File: src/rtl/fsk_hop_ctrl.sv
// -----------------------------------------------------------------------------
// fsk_hop_ctrl
//   Tone-hop controller for an FSK modulator. It produces the current tone
//   index and a one-cycle strobe each time that index changes. The index
//   advances on one of these sources:
//     - an internal phase accumulator, advancing once per carry
//     - the rising edge of a synchronised external key signal
//     - the synchronised external key level (legacy 2-FSK)
//   The index walks either a wrap sequence or a ping-pong sequence
//   (0..last..0).
//
// Ports
//   Clock          : sole clock; all state updates on its rising edge
//   Reset          : synchronous, active-high
//   FSK_Mode       : 00 off, 01 internal rate, 10 external edge, 11 external level
//   FSK_Seq_PP     : 0 wrap sequence, 1 ping-pong sequence
//   FSK_Last_Idx   : highest tone index of the hop sequence
//   FSK_Rate       : accumulator phase increment per Clock
//   FSK_EXT_SIG    : asynchronous external key signal
//   FSK_Idx_out    : registered current tone index
//   FSK_Hop_Strobe : registered pulse, high in the cycle a new index appears
// -----------------------------------------------------------------------------
module fsk_hop_ctrl #(
  parameter int ACC_W = 42,
  parameter int IDX_W = 2
) (
  input  logic             Clock,
  input  logic             Reset,
  input  logic [1:0]       FSK_Mode,
  input  logic             FSK_Seq_PP,
  input  logic [IDX_W-1:0] FSK_Last_Idx,
  input  logic [ACC_W-1:0] FSK_Rate,
  input  logic             FSK_EXT_SIG,
  output logic [IDX_W-1:0] FSK_Idx_out,
  output logic             FSK_Hop_Strobe
);

  localparam logic [1:0] MODE_OFF   = 2'b00;
  localparam logic [1:0] MODE_RATE  = 2'b01;
  localparam logic [1:0] MODE_EDGE  = 2'b10;
  localparam logic [1:0] MODE_LEVEL = 2'b11;

  logic [ACC_W-1:0] rate_q;
  logic [ACC_W-1:0] acc;
  logic             carry;
  logic             s1, s2, s3;
  logic [1:0]       mode_q;
  logic             mode_seen;   // cleared by reset: first mode after reset counts as a change
  logic             dir_up;

  logic [ACC_W:0]   sum;
  logic             rise;
  logic             mode_chg;
  logic [IDX_W-1:0] step_idx;
  logic             step_up;
  logic [IDX_W-1:0] idx_nxt;
  logic             dir_nxt;
  logic [ACC_W-1:0] acc_nxt;
  logic             carry_nxt;

  assign sum      = {1'b0, acc} + {1'b0, rate_q};
  assign rise     = s2 & ~s3;
  assign mode_chg = ~mode_seen | (FSK_Mode != mode_q);

  // Next index of the hop sequence, assuming an advance happens this cycle.
  always_comb begin
    // NOTE: every variable gets a default before any branch, so no path
    // leaves it unassigned and no latch is inferred.
    step_idx = FSK_Idx_out;
    step_up  = dir_up;
    if (!FSK_Seq_PP) begin
      step_idx = (FSK_Idx_out >= FSK_Last_Idx) ? '0 : FSK_Idx_out + 1'b1;
    end else if ((FSK_Idx_out > FSK_Last_Idx) || (FSK_Last_Idx == '0)) begin
      // Out of range (last index lowered) or a single-tone sequence:
      // restart from 0 going up.
      step_idx = '0;
      step_up  = 1'b1;
    end else if (dir_up) begin
      if (FSK_Idx_out == FSK_Last_Idx) begin
        step_idx = FSK_Idx_out - 1'b1;
        step_up  = 1'b0;
      end else begin
        step_idx = FSK_Idx_out + 1'b1;
      end
    end else begin
      if (FSK_Idx_out == '0) begin
        step_idx = FSK_Idx_out + 1'b1;
        step_up  = 1'b1;
      end else begin
        step_idx = FSK_Idx_out - 1'b1;
      end
    end
  end

  // Mode-dependent next state. A mode change wins over any pending advance.
  always_comb begin
    idx_nxt   = FSK_Idx_out;
    dir_nxt   = dir_up;
    acc_nxt   = '0;
    carry_nxt = 1'b0;
    if (mode_chg) begin
      idx_nxt = '0;
      dir_nxt = 1'b1;
    end else begin
      case (FSK_Mode)
        MODE_RATE: begin
          acc_nxt   = sum[ACC_W-1:0];
          carry_nxt = sum[ACC_W];
          // The carry registered last cycle triggers this cycle's advance.
          if (carry) begin
            idx_nxt = step_idx;
            dir_nxt = step_up;
          end
        end
        MODE_EDGE: begin
          if (rise) begin
            idx_nxt = step_idx;
            dir_nxt = step_up;
          end
        end
        MODE_LEVEL: idx_nxt = s2 ? FSK_Last_Idx : '0;
        MODE_OFF:   idx_nxt = '0;
        default:    idx_nxt = '0;
      endcase
    end
  end

  always_ff @(posedge Clock) begin
    // NOTE: sequential state uses non-blocking assignments so every flop
    // samples the pre-edge values, independent of statement order.
    if (Reset) begin
      rate_q         <= '0;
      acc            <= '0;
      carry          <= 1'b0;
      s1             <= 1'b0;
      s2             <= 1'b0;
      s3             <= 1'b0;
      mode_q         <= MODE_OFF;
      mode_seen      <= 1'b0;
      dir_up         <= 1'b1;
      FSK_Idx_out    <= '0;
      FSK_Hop_Strobe <= 1'b0;
    end else begin
      rate_q         <= FSK_Rate;
      s1             <= FSK_EXT_SIG;
      s2             <= s1;
      s3             <= s2;
      mode_q         <= FSK_Mode;
      mode_seen      <= 1'b1;
      acc            <= acc_nxt;
      carry          <= carry_nxt;
      dir_up         <= dir_nxt;
      FSK_Idx_out    <= idx_nxt;
      FSK_Hop_Strobe <= (idx_nxt != FSK_Idx_out);
    end
  end

endmodule

File: config.mk
export PLATFORM = asap7
export DESIGN_NAME = fsk_hop_ctrl
export DESIGN_NICKNAME = d
export VERILOG_FILES = /design/src/rtl/fsk_hop_ctrl.sv
export SDC_FILE = /design/constraint.sdc
export NUM_CORES = 1
export LEC_CHECK = 0
export BUFFER_PORTS_ARGS = -buffer_cell BUFx2_ASAP7_75t_R
export CAP_MARGIN = 20
export CORE_UTILIZATION = 65
export CORNER = BC
export CTS_CLUSTER_SIZE = 40
export DETAILED_ROUTE_END_ITERATION = 8
export PLACE_DENSITY = 0.87
export SYNTH_ARGS = -nofsm -noshare
export SYNTH_HDL_FRONTEND = slang
export SYNTH_SLANG_ARGS = --single-unit
File: constraint.sdc
# times in ps, capacitances in fF
create_clock -name Clock -period 800 [get_ports Clock]
set_clock_uncertainty 5 [all_clocks]
set_input_delay 40 -clock Clock [delete_from_list [all_inputs] [get_ports Clock]]
set_output_delay 40 -clock Clock [all_outputs]
set_load 0.5 [all_outputs]
Word-level counts from Yosys, hierarchy flattened. Index checks and enable logic that the tools add are counted.

Muxes and demuxes: 20. Equality and inequality tests: 8. Order comparisons: 2. Bitwise operators: 5. $add $sub $neg: 3. Reduce and logical (&&, ||, !) cells: 8.

Operators by type and width (number): $add 42x42->43 (1); $mux 2 (10); $mux 1 (8); $pmux 2 s4 (1); $logic_not 2->1 (3); $eq 2x2->1 const B (2); $ne 2x2->1 (2); $ne 2x2->1 const B (2); $not 1->1 (3); $reduce_and 3->1 (1); $reduce_or 3->1 (1); $add 2x1->2 const B (1); $eq 2x1->1 const B (1); $eq 2x2->1 (1); $ge 2x2->1 (1); $gt 2x2->1 (1); $pmux 1 s2 (1); $reduce_bool 2->1 (1); $reduce_or 2->1 (1); $sub 2x1->2 const B (1); $and 1x1->1 (1); $logic_or 1x1->1 (1); $or 1x1->1 (1).

Register bits after elaboration: 95. Word-level logic and storage cells: 57. Output and inout port bits: 3. Input bits: 50.

Depth between registers and ports, before layout. Gate-level depths: netlist of run 1.

Depth after elaboration: 9. Gate-level depth with buffers: 10.

Worst setup path after synthesis of run 1. No wires, ideal clock.

Path type: reg-to-reg. Start point: reg rate_q[0]. End point: reg acc[32]. Data arrival time: 250.1 ps. Cell stages (with the launch flop): 11. Path slack: 529.8 ps. Clock period less this slack: 270.2 ps. Library setup time: 15.0 ps. Path buffers: 0. Cells stage by stage: DFFHQNx1 NOR2x1 FAx1 MAJx2 AOI211x1 OAI21x1 OA222x2 AND3x1 OA31x2 XNOR2x2 AND2x2.

Cells in the longest elaborated chain, start to end: 1.

Ends and longest elaborated chain: start, declared (RTL line 43) `logic [ACC_W-1:0] rate_q;`; start signal, assigned (RTL line 144) `rate_q <= FSK_Rate;`; $add 42x42->43 (RTL line 61) `assign sum = {1'b0, acc} + {1'b0, rate_q};`; end signal, assigned (RTL line 150) `acc <= acc_nxt;`; end, declared (RTL line 44) `logic [ACC_W-1:0] acc;`.

Every way passes these cells. A chain may end at the register's enable or synchronous reset.

Final worst setup path of run 1. Same ends and word-level chain as after synthesis.

==> out/results.txt, run 1 <==
Synthesized area per cell: 0.134 sq um
DIE AREA: 199 sq um
P per Cell Area: 3450 nW/um^2
Clock Pin Slew Worst Setup and Hold Paths: 25 ps
CP endpoint kind: flop
# DRC: 0
Layout area overhead: 11.3%
Die width: 14.1 um
FF-to-FF path depth: 10
Tmin final: 282 ps
Slew Limit Headroom: 0.314
Setup CP Type: flop to flop
Clk sinks: 95
Antenna Nets Post-Route: 0
RSZ-0062 raised after global routing: no
Synth Register Bits: 95
Largest area contributor in the netlist: DFFHQNx1
CTS max path bufs: 2
Register area share after synthesis: 0.291
All-Layer GR Usage: 0.107
R2R Path Start: rate_q[0]$_SDFF_PP0_
Root buffer cell: BUFx4
Yosys cell types: 46
Tcrit/Tclk final: 0.353
Dpl hpwl: 1320 um
Clock Latency Late Sink: 52 ps
# port buffers: 52
Max FO, Critical Path: 3
Slew Viols, Final: 0
Slew @ Worst Pin: 219 ps
Setup TNS: 0 ps
Most common flop cell mapped by yosys: DFFHQNx1
Critical Path AT: 321 ps
Main area contributors after synthesis: DFFHQNx1 (29%), AND2x2 (9.9%), XOR2x2 (6.4%)
FMAX: 3540 MHz
Fill cells: 708
DRT Pass-1 Iters: 4
Inserted Clock Buffers: 9
Area of the core: 143 sq um
Worst Setup SP: rate_q[0]$_SDFF_PP0_
Crit path launch type: flop
# H-tree levels: 3
Hold Vio Cnt, Final: 0
Min-delay worst type: input port to flop
Commonest non-fill, non-tap cell in the layout: AND2x2
CTS tree: done
Vias in the first global route: 6173
Ys Warns: 1
Commonest non-fill, non-tap cells in the layout: AND2x2 (108), BUFx2 (98), DFFHQNx1 (95)
GR Overflow Total: 0
Worst path required time: 838 ps
VDD IR max: 1.20 mV
Initial Util: 0.665
Share of layout cells above drive strength 1: 0.560
Hold path cells: 3
Cell Area, Synth: 95.1 sq um
CTS resizes: 0
Status: complete, no violations
# setup viols final: 0
PnR Total Power: 0.365 mW
Nets: 856
Static Leakage: 75.2 nW
Syn nets: 762
Initial DRC Count: 163
Routed WL: 1700 um
Post-Syn Instances: 711
Wire length per cell after detailed routing: 1.90 um
Top cell type's share of synthesized area: 0.291
First-pass GRT wire length: 2760 um
Vias post-DR: 6471
Antenna Cells: 0
Io pins: 53
GP Congestion: 0.558
Die H: 14.1 um
Row count: 44
Pin count of the biggest net entering global routing: 47
Hold wc startpoint: FSK_Rate[17]
Vias/cell: 7.21
Asr flop ratio synth: 0
Max cap viols: 0
[layout make-up]
type                            count  area (sq um)  area share
Clock inverter                      6         0.977     0.00923
Clock buffer                       10          1.36      0.0128
Inverter                           41          1.81      0.0171
Multi-Input combinational cell    560          64.3       0.607
Timing Repair Buffer               98          7.14      0.0675
Sequential cell                    95          27.7       0.262
Tap cell                           88          2.57      0.0242
[where the power goes]
| group | total [mW] | switching, mW | internal (mW) | leakage (nW) |
|---|---|---|---|---|
| logic | 0.0495 | 0.0209 | 0.0286 | 58.0 |
| registers | 0.189 | 0.00783 | 0.181 | 15.4 |
| clock network | 0.127 | 0.0745 | 0.0521 | 1.81 |
[cell families (layout without fill, tap and decap cells)]
family / Yosys count / after routing / synth area share
compound gates: 154 / 154 / 0.205
buf+inv: 56 / 155 / 0.0328
fa+ha+maj: 35 / 35 / 0.0491
simple gates: 288 / 288 / 0.280
flops: 95 / 95 / 0.291
xor+xnor: 83 / 83 / 0.142
[flip-flops by register name (all words and copies together), names as in the netlist]
signal	flops
rate_q	42
acc	42
s3	1
s2	1
mode_seen	1
dir_up	1
carry	1
s1	1
FSK_Idx_out	2
mode_q	2
FSK_Hop_Strobe	1
[worst max-delay path: stages (launching register included)]
cell and delay [ps]:
DFFHQNx1 48, NOR2x1 15, FAx1 26, MAJx2 25, AOI211x1 23, OAI21x1 22
OA222x2 32, AND3x1 20, OA31x2 24, XNOR2x2 21, AND2x2 14
[worst paths after layout]
| check | endpoint | slack [ps] |
|---|---|---|
| worst max-delay path | acc[32]$_SDFF_PP0_ | 518 |
| worst min-delay path | rate_q[17]$_SDFF_PP0_ | 3 |
| worst max register to register | acc[32]$_SDFF_PP0_ | 518 |
| worst min register to register | s2$_SDFF_PP0_ | 29 |
[stage by stage]
step                setup WS, ps  area, sq um   util  hold WS (ps)  cells
floorplan                    530         95.1      -          27.7    711
global placement             522          100  0.700          28.1    836
detailed placement           516          100  0.700          28.4    836
CTS                          518          106  0.739         0.224    897
global route                 508          106  0.740         0.223    898
finish                       518          106  0.740          3.49    898
[repair_timing]
| item | in CTS | in global routing |
|---|---|---|
| endpoints found under the hold margin | 47 | 1 |
| setup endpoints to repair | 0 | 0 |
| hold buffers | 45 | 1 |
| setup buffers | 0 | 0 |
[cells in the mapped netlist, drive strengths merged, types with 3 or more instances]
cell type / instances
MAJ: 34
NAND2: 48
OA22: 7
OA221: 3
AND4: 25
OA222: 3
AO221: 8
XNOR2: 40
AO211: 3
NOR3: 4
OR2: 40
AND2: 109
OA21: 36
AO21: 21
XOR2: 43
BUF: 15
OR4: 3
OA31: 5
AOI211: 6
OA211: 17
AND3: 16
NAND3: 7
OAI21: 19
INV: 41
AOI21: 10
AO32: 3
DFFHQN: 95
OAI22: 3
OR3: 16
NOR2: 16
AO22: 6
[routing by layer]
metal  GRT usage  vias to the layer above  share of wire  wire length [um]
M7             0                        -              0                 0
M6             0                        0              0                 0
M5        0.0251                        0          0.026                44
M4        0.0285                       50          0.076               130
M3         0.236                      283           0.53               905
M2         0.225                     3500           0.37               623
M1             -                     2638              -                 -
Note: power is estimated with default switching activity, not from simulation.
==> inputs of run 2 (changes only) <==
--- a/config.mk
+++ b/config.mk
@@ -5,13 +5,14 @@
 export SDC_FILE = /design/constraint.sdc
 export NUM_CORES = 1
 export LEC_CHECK = 0
+export ABC_AREA = 1
 export BUFFER_PORTS_ARGS = -buffer_cell BUFx2_ASAP7_75t_R
 export CAP_MARGIN = 20
-export CORE_UTILIZATION = 65
+export CORE_UTILIZATION = 62
 export CORNER = BC
 export CTS_CLUSTER_SIZE = 40
 export DETAILED_ROUTE_END_ITERATION = 8
-export PLACE_DENSITY = 0.87
+export PLACE_DENSITY = 0.83
 export SYNTH_ARGS = -nofsm -noshare
 export SYNTH_HDL_FRONTEND = slang
 export SYNTH_SLANG_ARGS = --single-unit
==> constraint.sdc (replaced) <==
# times in ps, capacitances in fF
create_clock -name Clock -period 290 [get_ports Clock]
set_clock_uncertainty 5 [all_clocks]
set_input_delay 14.5 -clock Clock [delete_from_list [all_inputs] [get_ports Clock]]
set_output_delay 14.5 -clock Clock [all_outputs]
set_load 0.5 [all_outputs]
==> run 2 against run 1 <==
  * Die area increased by 18%
  * Synthesized area rose by 16%
  * Critical path depth grew 1
  * Core utilization fell by 0.24 points
  * Sequential power increased to 2.8 times the previous value
  * Final cell count is 35% higher
  * Via count up 22%
  * Count of clock-buffer cells in the layout stayed put
  * Synthesized cell count grew 28%
  * Critical path type unchanged
  * Largest cell class unchanged
==> out/results.txt, run 2 <==
Hold Vio Cnt, Final: 0 (unchanged)
FMAX: 3810 MHz (+7.4%)
Root buffer cell: BUFx4
Seq pwr share: 0.492 (-0.026)
Setup TNS: 0 ps (unchanged)
Clock Latency Late Sink: 52 ps (about the same)
Post-CTS setup buffer count: 0 (unchanged)
Fraction of the mapped netlist area in adder cells: 0.00185 (-0.0472)
Die H: 15.3 um (+8.9%)
R2R Path Start: acc[1]$_SDFF_PP0_
Vias/cell: 6.54 (-9.3%)
Io pins: 53 (unchanged)
CP endpoint kind: flop
GR Overflow Total: 0 (unchanged)
Worst path required time: 322 ps (-516 ps)
Row count: 49 (+11%)
Synthesized area per cell: 0.121 sq um (-9.3%)
Most common flop cell mapped by yosys: DFFHQNx1
Vias post-DR: 7919 (+22%)
Critical Path AT: 295 ps (-25 ps)
Crit path launch type: flop
Max cap viols: 0 (unchanged)
CP max stage delay: 52 ps (+5 ps)
Asr flop ratio synth: 0 (unchanged)
CTS max path bufs: 2 (unchanged)
GP Congestion: 0.581 (+4.1%)
Clock share of power: 0.328 (-0.019)
Regs by FF count: acc x42, rate_q x42
Hold Path End: rate_q[8]$_SDFF_PP0_
R2R Setup Slk: 27 ps (-491 ps)
Fin util: 0.737 (-0.00244)
Commonest cells post-synth: NOR2x1 (131), AOI21x1 (125), NAND2x1 (110)
VDD IR max: 3.77 mV (+210%)
Vias in the first global route: 7676 (+24%)
Combinational Power Share: 0.179 (+0.043)
FF-to-FF path depth: 11 (+1)
Ys Warns: 1 (unchanged)
# DRC: 0 (unchanged)
Crit path buf inv count: 2 (+2)
Worst Setup SP: acc[1]$_SDFF_PP0_
Commonest non-fill, non-tap cells in the layout: BUFx2 (197), NOR2x1 (131), AOI21x1 (125)
Fill cells: 893 (+26%)
Inserted Clock Buffers: 9 (unchanged)
Die width: 15.3 um (+8.9%)
Layout area overhead: 17.4%
Switching Share: 0.297 (+0.0145)
# H-tree levels: 3 (unchanged)
Pin count of the biggest net entering global routing: 46 (-2.1%)
CTS resizes: 0 (unchanged)
Largest area contributor in the netlist: DFFHQNx1
Hold path cells: 5 (+2)
Tcrit/Tclk final: 0.906 (+0.553)
Nets: 1159 (+35%)
Post-Syn Instances: 910 (+28%)
P per Cell Area: 8160 nW/um^2 (+140%)
Main area contributors after synthesis: DFFHQNx1 (25%), AOI21x1 (13%), NOR2x1 (10%)
Cell internal pwr: 0.743 mW (+180%)
DRT Pass-1 Iters: 4 (unchanged)
Cells along the critical path: INVx1, FAx1, INVx1, AOI21x1, OAI21x1, AOI21x1, OAI21x1, NAND2x1, AOI21x1, OAI21x1, AOI21x1
RSZ-0062 raised after global routing: no
Top cell type's share of synthesized area: 0.251 (-0.0404)
First-pass GRT wire length: 3440 um (+25%)
Wire length per cell after detailed routing: 1.76 um (-7.1%)
Clock Pin Slew Worst Setup and Hold Paths: 25 ps (about the same)
Crit path max-delay family: compound AO/OA/AOI/OAI gates
Synth Register Bits: 95 (unchanged)
All-Layer GR Usage: 0.115 (+0.00799)
Register area share after synthesis: 0.251 (-0.0404)
Reg area: 27.7 sq um (unchanged)
Antenna Nets Post-Route: 0 (unchanged)
Static Leakage: 82.9 nW (+10%)
Tmin final: 263 ps (-19.4 ps)
Min-delay worst type: input port to flop
Multi-input gate area: 76.7 sq um (+19%)
Largest family of logic cells by synthesized area: simple AND/OR/NAND/NOR gates
CP max-delay cell: DFFHQNx1
DIE AREA: 235 sq um (+18%)
CTS tree: done
Slew @ Worst Pin: 83.7 ps (-136 ps)
Syn nets: 961 (+26%)
Share of layout cells above drive strength 1: 0.367 (-0.194)
Hold wc startpoint: FSK_Rate[8]
Max FO, Critical Path: 4 (+1)
Initial DRC Count: 74 (-55%)
Status: complete, no violations
Setup CP Type: flop to flop
Antenna Cells: 0 (unchanged)
Cell Area, Synth: 110 sq um (+16%)
Switching Power: 0.314 mW (+200%)
Simple-Gate Fraction of Synth Area: 0.312 (+0.0318)
Slew Viols, Final: 0 (unchanged)
Initial Util: 0.628 (-0.0366)
# port buffers: 52 (unchanged)
Most common cell in the netlist: NOR2x1
Clk sinks: 95 (unchanged)
Commonest non-fill, non-tap cell in the layout: BUFx2
Area of the core: 176 sq um (+23%)
Most used cell along the critical path: AOI21x1
Post-synthesis xor/xnor area fraction: 0.109 (-0.0324)
Compound-cell area share of the yosys netlist: 0.272 (+0.0672)
Dpl hpwl: 1640 um (+24%)
R2r endpoint: carry$_SDFF_PP0_
Routed WL: 2130 um (+25%)
Yosys cell types: 32 (-30%)
# setup viols final: 0 (unchanged)
Slew Limit Headroom: 0.738 (+0.424)
-- run 2: cell families after synthesis --
logic type,count (synthesis)
simple gates,357
flops,95
fa+ha+maj,1
compound gates,263
xor+xnor,75
buf+inv,119
-- run 2: power by group through the flow --
stage	sequential [mW]	clock, mW	combinational (mW)
CTS	0.520	0.346	0.186
finish	0.520	0.347	0.189
detailed placement	0.539	0	0.146
global route	0.522	0.362	0.196
floorplan	0.538	0	0.123
global placement	0.539	0	0.145
-- run 2: cell type report --
| class | count | share of cell area |
|---|---|---|
| clock inverters | 6 | 0.0116 |
| inverters | 107 | 0.0376 |
| clock buffers | 10 | 0.0105 |
| multi-input cells | 696 | 0.592 |
| well taps | 98 | 0.0221 |
| repair buffers | 199 | 0.112 |
| flip-flops and latches | 95 | 0.214 |
-- run 2: worst register-to-register path, stage delays in order (launching register included) --
cell	delay, ps
DFFHQNx1	52
INVx1	24
FAx1	26
INVx1	20
AOI21x1	12
OAI21x1	19
AOI21x1	19
OAI21x1	22
NAND2x1	15
AOI21x1	16
OAI21x1	10
AOI21x1	9
-- run 2: metrics by stage --
| step | cell area, sq um | hold slack [ps] | total power [mW] | setup WS [ps] | cells |
|---|---|---|---|---|---|
| 6_report | 130 | 2.09 | 1.06 | 27.2 | 1211 |
| 5_1_grt | 130 | 0.113 | 1.08 | 19.9 | 1211 |
| 4_1_cts | 129 | 0.499 | 1.05 | 30.6 | 1206 |
| 3_5_place_dp | 116 | 23.3 | 0.685 | 33.7 | 1050 |
| 3_3_place_gp | 116 | 23.2 | 0.684 | 38.6 | 1050 |
| 2_1_floorplan | 110 | 10.9 | 0.660 | 48.1 | 910 |
-- run 2: worst max-delay path by stage --
| stage | to | slack [ps] | cells past startpoint |
|---|---|---|---|
| detailed placement | acc[26]$_SDFF_PP0_ | 34 | 11 |
| global placement | acc[26]$_SDFF_PP0_ | 39 | 11 |
| floorplan | acc[26]$_SDFF_PP0_ | 48 | 11 |
| finish | carry$_SDFF_PP0_ | 27 | 11 |
| global route | carry$_SDFF_PP0_ | 20 | 11 |
| CTS | acc[34]$_SDFF_PP0_ | 31 | 11 |
-- run 2: per-layer routing --
layer  vias to the layer above  routed length (um)  global-route usage
M7                           -                   0                   0
M6                           0                   0                   0
M5                           0                  41              0.0223
M4                          47                 136              0.0244
M3                         280                1150               0.260
M2                        4279                 811               0.245
M1                        3313                   -                   -
-- run 2: repair_timing --
item | in CTS | in global routing
hold buffers | 140 | 5
endpoints found under the setup margin | 0 | 0
endpoints found under the hold margin | 51 | 5
==> inputs of run 3 (changes only) <==
--- a/config.mk
+++ b/config.mk
@@ -8,6 +8,7 @@
 export ABC_AREA = 1
 export BUFFER_PORTS_ARGS = -buffer_cell BUFx2_ASAP7_75t_R
 export CAP_MARGIN = 20
+export CORE_ASPECT_RATIO = 1.75
 export CORE_UTILIZATION = 62
 export CORNER = BC
 export CTS_CLUSTER_SIZE = 40
==> run 3 against run 2 <==
  * Fmax is 1.4% higher
  * Sequential cell count is the same
  * Design area grew 1.5%
  * Non-clock buffer count is 17 higher
  * Critical path depth is the same
  * Worst setup slack better by 3.7 ps
  * Worst hold slack better by 0.43 ps
  * Sequential share of layout area decreased by 0.31 points
  * Routed wire length is 2.6% higher
==> out/results.txt, run 3 (synthesized netlist as in run 2, its figures left out) <==
CP endpoint kind: flop
Vias in the first global route: 7948 (+3.5%)
Antenna Cells: 0 (unchanged)
Critical Path AT: 296 ps (about the same)
Worst path required time: 327 ps (+4 ps)
M4 Wirelength: 108 um (-21%)
# DRC: 0 (unchanged)
Row count: 65 (+33%)
Final non-filler cell total: 1260 (+4.0%)
Clock Latency Late Sink: 52 ps (about the same)
Tmin final: 259 ps (-3.70 ps)
Setup TNS: 0 ps (unchanged)
Commonest non-fill, non-tap cell in the layout: BUFx2
Vias post-DR: 7897 (-0.28%)
Crit path launch type: flop
Io pins: 53 (unchanged)
Slew @ Worst Pin: 89.3 ps (+5.56 ps)
Fin util: 0.746 (+0.00864)
CTS resizes: 0 (unchanged)
Fin worst setup slack: 30.9 ps (+3.70 ps)
CTS tree: done
RSZ-0062 raised after global routing: no
Nets: 1176 (+1.5%)
Initial DRC Count: 117 (+58%)
First-pass GRT wire length: 3560 um (+3.5%)
Vias/cell: 6.27 (-4.2%)
All-Layer GR Usage: 0.117 (+0.00201)
Wl on M2: 691 um (-15%)
# port buffers: 52 (unchanged)
Max FO, Critical Path: 4 (unchanged)
Post-Place Setup Slack: 32.0 ps (-1.71 ps)
# setup viols final: 0 (unchanged)
Commonest non-fill, non-tap cells in the layout: BUFx2 (215), NOR2x1 (131), AOI21x1 (125)
Final Hold Slack: 2.51 ps (+0.426 ps)
Die H: 19.7 um (+28%)
Area of the core: 176 sq um (+0.30%)
Pin count of the biggest net entering global routing: 46 (unchanged)
Regs by FF count: acc x42, rate_q x42
Multi-input gate area: 76.7 sq um (unchanged)
Clock Pin Slew Worst Setup and Hold Paths: 23 ps (-2 ps)
Status: complete, no violations
Setup CP Type: flop to flop
Reg area: 27.7 sq um (unchanged)
CP max stage delay: 52 ps (about the same)
FMAX: 3860 MHz (+1.4%)
R2R Setup Slk: 31 ps (+4 ps)
Routed WL: 2190 um (+2.6%)
Fill cells: 937 (+4.9%)
Inserted Clock Buffers: 9 (unchanged)
Hold wc startpoint: FSK_Rate[6]
Crit path max-delay family: compound AO/OA/AOI/OAI gates
Inst Count DP: 1082 (+3.0%)
R2R Path Start: acc[1]$_SDFF_PP0_
Antenna Nets Post-Route: 0 (unchanged)
Slew Viols, Final: 0 (unchanged)
Die width: 12.1 um (-21%)
CTS max path bufs: 2 (unchanged)
Max cap viols: 0 (unchanged)
GP Congestion: 0.577 (-0.65%)
Slew Limit Headroom: 0.721 (-0.0174)
Min-delay worst type: input port to flop
Static Leakage: 84.2 nW (+1.7%)
CP max-delay cell: DFFHQNx1
Share of layout cells above drive strength 1: 0.376 (+0.00953)
GR Overflow Total: 0 (unchanged)
Dpl hpwl: 1690 um (+2.7%)
Wire length per cell after detailed routing: 1.74 um (-1.4%)
DIE AREA: 238 sq um (+0.89%)
Root buffer cell: BUFx4
Initial Util: 0.626 (-0.00187)
DRT Pass-1 Iters: 4 (unchanged)
Crit path buf inv count: 2 (unchanged)
VDD IR max: 8.11 mV (+120%)
Layout area overhead: 19.1%
P per Cell Area: 8580 nW/um^2 (+5.2%)
# H-tree levels: 3 (unchanged)
Clk sinks: 95 (unchanged)
Tcrit/Tclk final: 0.893 (-0.0128)
Hold Vio Cnt, Final: 0 (unchanged)
Cells along the critical path: INVx1, FAx1, INVx1, AOI21x1, OAI21x1, AOI21x1, OAI21x1, NAND2x1, AOI21x1, OAI21x1, AOI21x1
Most used cell along the critical path: AOI21x1
M3 wire len: 1320 um (+15%)
Worst Setup SP: acc[1]$_SDFF_PP0_
==> run 3: cell count changes in the layout (fill, tap and decap cells not counted) <==
cell / previous run / this run
INVx5: 0 / 1
BUFx24: 1 / 3
CKINVDCx6p67: 1 / 0
BUFx2: 197 / 215
CKINVDCx5p33: 3 / 0
==> run 3: final timing paths <==
kind,to,cells after the start
max,carry$_SDFF_PP0_,11
min,rate_q[6]$_SDFF_PP0_,5
max reg2reg,carry$_SDFF_PP0_,11
min reg2reg,s2$_SDFF_PP0_,1
==> run 3: timing repair <==
action / 4_1_cts / 5_1_grt
hold buffers: 159 / 3
setup buffers: 0 / 0
endpoints found under the hold margin: 51 / 3
==> run 3: where the power goes <==
part / switching, mW / internal [mW]
sequential: 0.0205 / 0.500
combinational: 0.0890 / 0.106
clock: 0.189 / 0.224
total: 0.298 / 0.829
==> run 3: routing by layer <==
metal	part of all wire	GRT usage
M7	0	0
M6	0	0
M5	0.032	0.0311
M4	0.049	0.0188
M3	0.60	0.298
M2	0.32	0.206
==> run 3: area by class of cell <==
type                       count  area share
clock buffer                  13      0.0175
inverter                     107      0.0370
tap                          130      0.0288
sequential                    95       0.211
timing repair buffer         216       0.120
clock inverter                 3     0.00222
multi-input combinational    696       0.584
==> run 3: tightest hold or removal path, stage by stage <==
cell,delay [ps]
BUFx2,10
BUFx2,12
BUFx2,12
AND2x2,12
BUFx2,12
==> run 3: through the flow <==
stage	power, mW	instance area, sq um
after floorplan	0.660	110
after global placement	0.684	117
after detailed placement	0.685	117
after CTS	1.13	131
after global routing	1.15	131
final	1.13	131
